File: config.mk
export PLATFORM = ihp-sg13g2
export DESIGN_NAME = csa_resolver
export DESIGN_NICKNAME = d
export VERILOG_FILES = /design/src/rtl/csa_pkg.sv /design/src/rtl/digit_add.sv /design/src/rtl/csa_resolver.sv
export SDC_FILE = /design/constraint.sdc
export NUM_CORES = 1
export LEC_CHECK = 0
export BUFFER_PORTS_ARGS = -buffer_cell sg13g2_buf_2
export CAP_MARGIN = 30
export CORE_MARGIN = 17
export CORE_UTILIZATION = 56
export DETAILED_ROUTE_END_ITERATION = 7
export MAX_ROUTING_LAYER = Metal4
export PLACE_DENSITY = 0.84
export SKIP_CTS_REPAIR_TIMING = 1
export SKIP_LAST_GASP = 1
export SYNTH_ARGS = -nofsm -noshare
export SYNTH_HDL_FRONTEND = slang
export SYNTH_SLANG_ARGS = --single-unit
File: constraint.sdc
create_clock -name clk -period 1.4 [get_ports clk]
set_clock_uncertainty 0.15 [all_clocks]
set_input_delay 0.21 -clock clk [delete_from_list [all_inputs] [get_ports clk]]
set_output_delay 0.21 -clock clk [all_outputs]
set_load 0.05 [all_outputs]
File: src/rtl/csa_pkg.sv
// Shared types and elaboration helpers for the carry-save resolver.
package csa_pkg;

  typedef enum logic [1:0] {
    IDLE,
    RUN,
    DONE
  } state_t;

  // Number of DIGIT-wide beats needed to cover the WIDTH+1 bit aligned operands.
  function automatic int unsigned beats(input int unsigned width, input int unsigned digit);
    return (width + digit) / digit;
  endfunction

  function automatic int unsigned cnt_width(input int unsigned width, input int unsigned digit);
    return $clog2(beats(width, digit) + 1);
  endfunction

endpackage

File: src/rtl/digit_add.sv
// DIGIT-bit ripple adder built from full-adder cells.
module digit_add #(
  parameter int unsigned DIGIT = 2
) (
  input  logic [DIGIT-1:0] a,
  input  logic [DIGIT-1:0] b,
  input  logic             cin,
  output logic [DIGIT-1:0] sum,
  output logic             cout
);

  logic [DIGIT:0] c;

  assign c[0] = cin;

  for (genvar i = 0; i < DIGIT; i++) begin : g_fa
    assign sum[i]   = a[i] ^ b[i] ^ c[i];
    assign c[i+1]   = (a[i] & b[i]) | (c[i] & (a[i] ^ b[i]));
  end

  assign cout = c[DIGIT];

endmodule

File: src/rtl/csa_resolver.sv
// Multi-cycle carry-save to binary converter: resolves sum + 2*carry DIGIT bits per cycle.
module csa_resolver
  import csa_pkg::*;
#(
  parameter int unsigned WIDTH = 8,
  parameter int unsigned DIGIT = 2
) (
  input  logic             clk,
  input  logic             rst,
  input  logic             in_valid,
  output logic             in_ready,
  input  logic [WIDTH-1:0] in_sum,
  input  logic [WIDTH-1:0] in_carry,
  output logic             out_valid,
  input  logic             out_ready,
  output logic [WIDTH+1:0] out_value
);

  localparam int unsigned OPW   = WIDTH + 1;
  localparam int unsigned BEATS = beats(WIDTH, DIGIT);
  localparam int unsigned PADW  = BEATS * DIGIT;
  localparam int unsigned CW    = cnt_width(WIDTH, DIGIT);

  state_t          state, state_next;
  logic [PADW-1:0] a, b, res, res_next;
  logic            cy, cy_next;
  logic [CW-1:0]   cnt;
  logic [DIGIT-1:0] d;
  logic            last, load, step;

  digit_add #(.DIGIT(DIGIT)) u_digit_add (
    .a    (a[DIGIT-1:0]),
    .b    (b[DIGIT-1:0]),
    .cin  (cy),
    .sum  (d),
    .cout (cy_next)
  );

  assign last     = (cnt == CW'(BEATS - 1));
  // New digit enters from the MSB side; shift form also covers the single-beat case.
  assign res_next = (res >> DIGIT) | (PADW'(d) << (PADW - DIGIT));

  always_ff @(posedge clk) begin
    if (rst) state <= IDLE;
    else     state <= state_next;
  end

  always_comb begin
    state_next = state;
    in_ready   = 1'b0;
    out_valid  = 1'b0;
    load       = 1'b0;
    step       = 1'b0;
    case (state)
      IDLE: begin
        in_ready = 1'b1;
        if (in_valid) begin
          load       = 1'b1;
          state_next = RUN;
        end
      end
      RUN: begin
        step = 1'b1;
        if (last) state_next = DONE;
      end
      DONE: begin
        out_valid = 1'b1;
        if (out_ready) state_next = IDLE;
      end
      default: state_next = IDLE;
    endcase
  end

  always_ff @(posedge clk) begin
    if (rst) begin
      a         <= '0;
      b         <= '0;
      res       <= '0;
      cy        <= 1'b0;
      cnt       <= '0;
      out_value <= '0;
    end else if (load) begin
      a   <= PADW'({1'b0, in_sum});
      b   <= PADW'({in_carry, 1'b0});
      cy  <= 1'b0;
      cnt <= '0;
    end else if (step) begin
      a   <= a >> DIGIT;
      b   <= b >> DIGIT;
      cy  <= cy_next;
      cnt <= cnt + CW'(1);
      res <= res_next;
      // Carry out of bit OPW-1 may land in padding or in the final cy; the truncation picks it up either way.
      if (last) out_value <= (WIDTH + 2)'({cy_next, res_next});
    end
  end

endmodule

==> run metrics, run 1 <==
RD Place Congestion 0.587; setup TNS 0 ns; CP Max Fanout 8; Avg Cell Area, Syn between 15 and 20 um^2; die area 12800 um^2; Residual DRC 0; Die Ht roughly 110 um; Final nets between 300 and 400; CP Capture Type register; Detail Route Metal3 WL roughly 2300 um; clock root cell buf_4; hpwl dp 4360 um; DRT iter0 DRCs roughly 110; worst vdd ir 9810 uV; Die W 113 um; Fmax achieved roughly 780 MHz; critical path class reg2reg; synth top area cells dfrbpq_1, nand2_1, a21oi_1; Initial DRT Pass Iterations 4; min Tclk post-route 1.28 ns; # IOs 32; Core ar. 5910 um^2; Synth cell types 25; Synth area leader dfrbpq_1; max_slew headroom 0.922; DR vias approximately 1500; PortBufs 31; Area growth, synth to finish 21.8%; Initial Util 0.590; Startpoint Class register; initial antenna violation count 0; top cell type's share of synthesized area 0.575; Metal4 wire length 79 um; Ys Warns 1; first-pass GRT wire length about 9000 um; HP Class in2reg; CTS tree built; drt wl/cell just under 20 um; Clk pin slew, worst setup/hold paths about 0.04 ns; detailed-route vias per instance 5.26; Final period util 0.917; Pleak around 120 nW; highest metal used Metal4; most used flip-flop cell after synthesis dfrbpq_1; Post-synth top cells dfrbpq_1, nand2_1, a21oi_1, a22oi_1, a21oi_2; Seq cells post-synth 41; largest net degree at the start of global routing 9; # diodes 0; vias in the first global route 1543; total CTS buffers 9; placed instance area 4030 um^2; Worst-Skew Late Latency roughly 0.22 ns; cells after synthesis between 150 and 200; TAP cells 0; final-layout fill cell count 289; status finished, final reports clean; Final Setup Violations 0; Syn Std Cell Area 3490 um^2; register area share after synthesis 0.575; pins over their slew limit 0; # H-tree levels 3; FP Rows 20; CP Data Arrival Time 1.22 ns; cell area power density 543 nW/um^2; Fin. Hold Viols 0; Total GRT Usage 0.0887; clock buffer depth 2; max-cap viol count 0; Routed Metal2 length 3220 um; Routed WL 5630 um; GRT overflow 0; RSZ-0062 raised after global routing false; Final Cell Area 4250 um^2; hold slack 0.0131 ns; layout cell share with drive strength beyond 1 0.233; CTS Sinks between 40 and 50; Worst-Margin Slew 0.195 ns; Crit path required time approximately 1.3 ns; number of routed nets with antenna violations 0; pins over their fanout limit 0
==> cell families after synthesis <==
kind of cell	after synthesis	share of synthesized area
simple gates	72	0.172
xor+xnor	7	0.0291
buf+inv	14	0.0468
flops	41	0.575
mux	1	0.00520
other cells	1	0.00208
compound gates	57	0.170
==> flip-flops by register name, indices dropped and copies added (netlist names) <==
name       flops
cy             1
out_value     10
cnt            3
state          2
b              9
a              8
res            8
==> per-stage QoR <==
step | total power [mW] | util | cells | worst slack [ns]
after floorplan | 1.76 | - | 233 | 0.239
after global placement | 1.80 | 0.681 | 267 | 0.177
after detailed placement | 1.80 | 0.681 | 267 | 0.117
after CTS | 2.31 | 0.710 | 283 | 0.100
after global routing | 2.39 | 0.719 | 288 | 0.0351
final | 2.31 | 0.719 | 288 | 0.117
==> area by class of cell <==
type / instances / area, um^2 / area share
Sequential cell: 41 / 2010 / 0.472
Timing Repair Buffer: 52 / 461 / 0.108
Clock buffer: 9 / 131 / 0.0307
Tie cell: 41 / 298 / 0.0700
Inverter: 1 / 5.44 / 0.00128
Multi-Input combinational cell: 137 / 1310 / 0.308
Clock inverter: 7 / 38.1 / 0.00896
==> worst max-delay path, stage by stage, from the launching register on <==
cell and delay [ns]:
dfrbpq_1 0.25, nor2b_2 0.21, buf_1 0.18, buf_1 0.18, a22oi_1 0.10, a21oi_1 0.08
==> cells in the final DEF, fill, tap and decap left out, types with 3 or more instances in the layout <==
master and instances:
buf_2 36, o21ai_1 5, a21oi_2 10, xnor2_1 6
a22oi_1 12, and2_1 5, nand2_2 9, tiehi 41
buf_1 14, inv_1 8, nand2_1 41, buf_4 9
dfrbpq_1 41, nor2_1 3, a21oi_1 30, nand3_1 7
==> final timing paths <==
path,startpoint,end,slack [ns],cells past startpoint
max reg2reg,state[0]$_SDFFE_PP0P_,a[2]$_SDFFE_PP0P_,0.12,5
min reg2reg,res[2]$_SDFFE_PP0P_,out_value[0]$_SDFFE_PP0P_,0.15,2
max,state[0]$_SDFFE_PP0P_,a[2]$_SDFFE_PP0P_,0.12,5
min,in_sum[6],a[6]$_SDFFE_PP0P_,0.01,3
==> where the power goes <==
group	switching [mW]	total [mW]	internal, mW
clock network	0.268	0.519	0.251
registers	0.0190	1.65	1.63
logic	0.0875	0.143	0.0554
total	0.374	2.31	1.93
==> routing by layer <==
metal   vias up  GRT usage
Metal5        -          -
Metal4        0          0
Metal3       23     0.0929
Metal2      656      0.172
Metal1      836          -
Note: power is estimated with default switching activity, not from simulation.
==> run 2, diff against run 1 <==
- CORE_UTILIZATION: 56 -> 40
- MAX_ROUTING_LAYER: Metal4 -> not set
- PLACE_DENSITY: 0.84 -> 0.64
==> run 2 against run 1 <==
Non-clock buffer count fell by 3. Sequential cell count stayed put. Hold slack got worse by 0.00071 ns. Critical path type unchanged. Critical endpoint is now a[4]$_SDFFE_PP0P_.
==> run metrics, run 2 (synthesis gave the netlist of run 1 again) <==
status finished, final reports clean; Final nets 300 (-0.99%); Fin. Hold Viols 0 (unchanged); most flop-heavy register out_value; Initial Util 0.413 (-0.177); WP depth 5 (unchanged); RSZ-0062 raised after global routing false; Total Power 2.30 mW (-0.23%); setup TNS 0 ns (unchanged); min Tclk post-route 1.25 ns (-0.0373 ns); Area growth, synth to finish 21.3%; clock buffer depth 2 (unchanged); Pleak 277 nW (+130%); FP Rows 24 (+20%); hpwl dp 4300 um (-1.3%); Residual DRC 0 (unchanged); detailed-route vias per instance 4.99 (-5.2%); R2R setup slack 0.15 ns (+0.04 ns); CP Capture Type register; PortBufs 31 (unchanged); max-cap viol count 0 (unchanged); layout cell share with drive strength beyond 1 0.225 (-0.00808); DR vias 1421 (-6.2%); worst setup path end a[4]$_SDFFE_PP0P_; pins over their fanout limit 0 (unchanged); HP Class in2reg; most frequent cells in the layout nand2_1, dfrbpq_1, tiehi, buf_2, a21oi_1; cell area power density 544 nW/um^2 (+0.20%); Clk pin slew, worst setup/hold paths 0.05 ns (about the same); critical-path cell list nor2b_2, buf_1, buf_1, a22oi_1, a21oi_1; Reg-to-Reg End a[4]$_SDFFE_PP0P_; max_slew headroom 0.881 (-0.0416); pins over their slew limit 0 (unchanged); TAP cells 0 (unchanged); CTS Sinks 41 (unchanged); CP max stage cell dfrbpq_1; Crit path required time 1.35 ns (about the same); drt wl/cell 19.5 um (-0.22%); worst hold start in_sum[7]; registers with the most flip-flops out_value (10), b (9); Worst-Margin Slew 0.299 ns (+0.104 ns); Die Ht 127 um (+13%); Final period util 0.890 (-0.0266); Routed Metal2 length 3040 um (-5.6%); first-pass GRT wire length 8940 um (-1.0%); Metal4 wire length 69 um (-13%); total CTS buffers 9 (unchanged); die area 16200 um^2 (+27%); clock root cell buf_4; Die W 127 um (+13%); vias in the first global route 1545 (+0.13%); Routed WL 5560 um (-1.3%); critical path class reg2reg; number of buffers and inverters on the critical path 2 (unchanged); # H-tree levels 3 (unchanged); Core ar. 8450 um^2 (+43%); CP max stage delay 0.24 ns (about the same); number of routed nets with antenna violations 0 (unchanged); # diodes 0 (unchanged); CTS tree built; worst vdd ir 3300 uV (-66%); Total GRT Usage 0.0508 (-0.0380); Startpoint Class register; Detail Route Metal3 WL 2460 um (+5.1%); initial antenna violation count 0 (unchanged); Worst setup startpoint state[0]$_SDFFE_PP0P_; DRT iter0 DRCs 41 (-62%); FF-to-FF path depth 5 (unchanged); Worst-Skew Late Latency 0.22 ns (about the same); CP Max Fanout 8 (unchanged); Largest delay share family, worst path buffers and inverters; Initial DRT Pass Iterations 4 (unchanged); pre-CTS setup slack 0.180 ns (+0.0629 ns); # IOs 32 (unchanged); GRT overflow 0 (unchanged); CP Data Arrival Time 1.19 ns (-0.03 ns); Fmax achieved 802 MHz (+3.0%); PnR worst setup slack 0.154 ns (+0.0373 ns); Final Setup Violations 0 (unchanged); CP dominant cell by count buf_1; max reg flops 10 (unchanged); RD Place Congestion 0.478 (-19%); Crit Reg-Reg Startpoint state[0]$_SDFFE_PP0P_; largest net degree at the start of global routing 9 (unchanged)
## run 2: worst min-delay path: cells and delay by family
kind	cells	cell delay (ns)
buf+inv	1	0.06
compound gates	1	0.05
simple gates	1	0.04
## run 2: power breakdown
group | switching, mW | internal (mW) | total, mW
sequential | 0.0176 | 1.63 | 1.65
combinational | 0.0856 | 0.0541 | 0.140
clock | 0.267 | 0.251 | 0.518
## run 2: metal layers
metal	vias to the layer above	GRT usage	share of wire
Metal5	-	0	0
Metal4	0	0	0.012
Metal3	6	0.0792	0.44
Metal2	586	0.130	0.55
Metal1	829	-	-
## run 2: worst min-delay path by stage
stage	end	cells after the start
6_report	a[7]$_SDFFE_PP0P_	3
5_1_grt	a[7]$_SDFFE_PP0P_	3
4_1_cts	a[6]$_SDFFE_PP0P_	3
3_5_place_dp	out_value[1]$_SDFFE_PP0P_	2
3_3_place_gp	out_value[0]$_SDFFE_PP0P_	2
2_1_floorplan	out_value[0]$_SDFFE_PP0P_	2
## run 2: layout make-up
class,count,area [um^2]
tie cells,41,298
repair buffers,49,443
flip-flops and latches,41,2010
clock inverters,7,38.1
fillers,513,4210
multi-input cells,137,1310
clock buffers,9,131
inverters,1,5.44
## run 2: metrics by stage
stage               cells  hold slack [ns]  utilization  cell area [um^2]
global route          285          0.00686        0.501              4230
CTS                   282          -0.0102        0.495              4190
global placement      266            0.136        0.476              4020
detailed placement    266            0.141        0.476              4020
floorplan             233            0.125            -              3780
finish                285           0.0123        0.501              4230
==> run 3, diff against run 2 <==
- clock period: 1.4 -> 1.3 ns (I/O delays scaled with it)
==> run 3 against run 2 <==
Combinational power up 12%. Count of clock-buffer cells in the layout unchanged. Hold slack better by 0.0053 ns. Critical path type unchanged. Non-clock buffer count up 4. Sequential cell count unchanged. Setup slack worse by 0.047 ns. Clock power up 8.9%. Sequential share of layout area down 0.60 points. Final cell count up 1.4%. Highest routed layer unchanged.
==> run metrics, run 3 (synthesis gave the netlist of run 1 again) <==
Initial DRT Pass Iterations 4 (unchanged); most flop-heavy register out_value; vias in the first global route 1522 (-1.5%); drt wl/cell 19.5 um (about the same); PortBufs 31 (unchanged); Core ar. 8450 um^2 (unchanged); TAP cells 0 (unchanged); RSZ-0062 raised after global routing false; RD Place Congestion 0.476 (-0.52%); CP Capture Type register; # diodes 0 (unchanged); HP Class in2reg; Die Ht 127 um (unchanged); clock buffer depth 2 (unchanged); DR vias 1487 (+4.6%); Metal4 wire length 46 um (-33%); # IOs 32 (unchanged); Residual DRC 0 (unchanged); PnR worst setup slack 0.107 ns (-0.0466 ns); Detail Route Metal3 WL 2470 um (+0.45%); CTS Sinks 41 (unchanged); pre-CTS setup slack 0.0520 ns (-0.128 ns); Fin. Hold Viols 0 (unchanged); Clk pin slew, worst setup/hold paths 0.04 ns (about the same); initial antenna violation count 0 (unchanged); Final Setup Violations 0 (unchanged); Worst-Margin Slew 0.278 ns (-0.0209 ns); clock root cell buf_4; worst vdd ir 3600 uV (+9.0%); Startpoint Class register; CTS tree built; CP Data Arrival Time 1.15 ns (-0.04 ns); fin cells 289 (+1.4%); final-layout fill cell count 492 (-4.1%); number of routed nets with antenna violations 0 (unchanged); registers with the most flip-flops out_value (10), b (9); CP Max Fanout 8 (unchanged); Die W 127 um (unchanged); Initial Util 0.413 (unchanged); min Tclk post-route 1.19 ns (-0.0534 ns); Routed Metal2 length 3130 um (+3.1%); cell area power density 581 nW/um^2 (+6.9%); status finished, final reports clean; largest net degree at the start of global routing 9 (unchanged); Total Power 2.49 mW (+8.2%); Total GRT Usage 0.0522 (+0.00146); Routed WL 5650 um (+1.5%); die area 16200 um^2 (unchanged); max reg flops 10 (unchanged); detailed-route vias per instance 5.15 (+3.2%); max_slew headroom 0.889 (+0.00833); Crit path required time 1.25 ns (-0.10 ns); pins over their fanout limit 0 (unchanged); Final period util 0.918 (+0.0274); max-cap viol count 0 (unchanged); Area growth, synth to finish 22.9%; Layout Utilization 0.508 (+0.00644); DRT iter0 DRCs 99 (+140%); Pleak 278 nW (+0.61%); Final nets 304 (+1.3%); setup TNS 0 ns (unchanged); GRT overflow 0 (unchanged); Fmax achieved 838 MHz (+4.5%); hpwl dp 4300 um (about the same); FP Rows 24 (unchanged); Worst-Skew Late Latency 0.23 ns (about the same); first-pass GRT wire length 9210 um (+3.0%); critical path class reg2reg; layout cell share with drive strength beyond 1 0.235 (+0.0107); # placed instances 265 (-0.38%); most frequent cells in the layout nand2_1, dfrbpq_1, tiehi, buf_2, a21oi_1; pins over their slew limit 0 (unchanged); total CTS buffers 9 (unchanged); # H-tree levels 3 (unchanged)
## run 3: changes by cell type in the layout (fill, tap and decap cells not counted), sizes merged
| cell | change |
|---|---|
| buf | +2 |
| dlygate4sd3 | +2 |
## run 3: critical path, cell delays in order (launching register included)
cell	delay, ns
dfrbpq_1	0.24
nor2b_2	0.19
and3_2	0.19
buf_2	0.16
nand2_2	0.08
a21oi_2	0.06
## run 3: routing by layer
metal / share of wire / GRT usage / vias up
Metal5: 0 / 0 / -
Metal3: 0.44 / 0.0783 / 10
Metal1: - / - / 834
Metal2: 0.55 / 0.138 / 643
Metal4: 0.0081 / 0 / 0
## run 3: per-stage QoR
step | instance area (um^2) | hold WS (ns)
detailed placement | 4010 | 0.139
floorplan | 3780 | 0.125
global placement | 4010 | 0.133
CTS | 4180 | -0.0280
finish | 4290 | 0.0176
global route | 4290 | 0.000601
## run 3: worst paths after layout
check	endpoint	start	cells past startpoint	slack (ns)
hold reg to reg	out_value[0]$_SDFFE_PP0P_	res[2]$_SDFFE_PP0P_	2	0.15
hold / removal	state[1]$_SDFFE_PP0P_	out_ready	3	0.02
setup reg to reg	out_value[7]$_SDFFE_PP0P_	state[0]$_SDFFE_PP0P_	5	0.11
setup / recovery	out_value[7]$_SDFFE_PP0P_	state[0]$_SDFFE_PP0P_	5	0.11
## run 3: cell type report
class	instances	area (um^2)	share of cell area
clock buffer	9	131	0.0305
sequential	41	2010	0.468
timing repair buffer	53	497	0.116
inverter	1	5.44	0.00127
multi-input combinational	137	1310	0.306
clock inverter	7	38.1	0.00888
tie	41	298	0.0694
## run 3: power breakdown
part	total, mW	internal, mW	switching [mW]
Clock	0.564	0.270	0.293
Sequential	1.77	1.75	0.0192
Combinational	0.157	0.0639	0.0932
Total	2.49	2.09	0.406
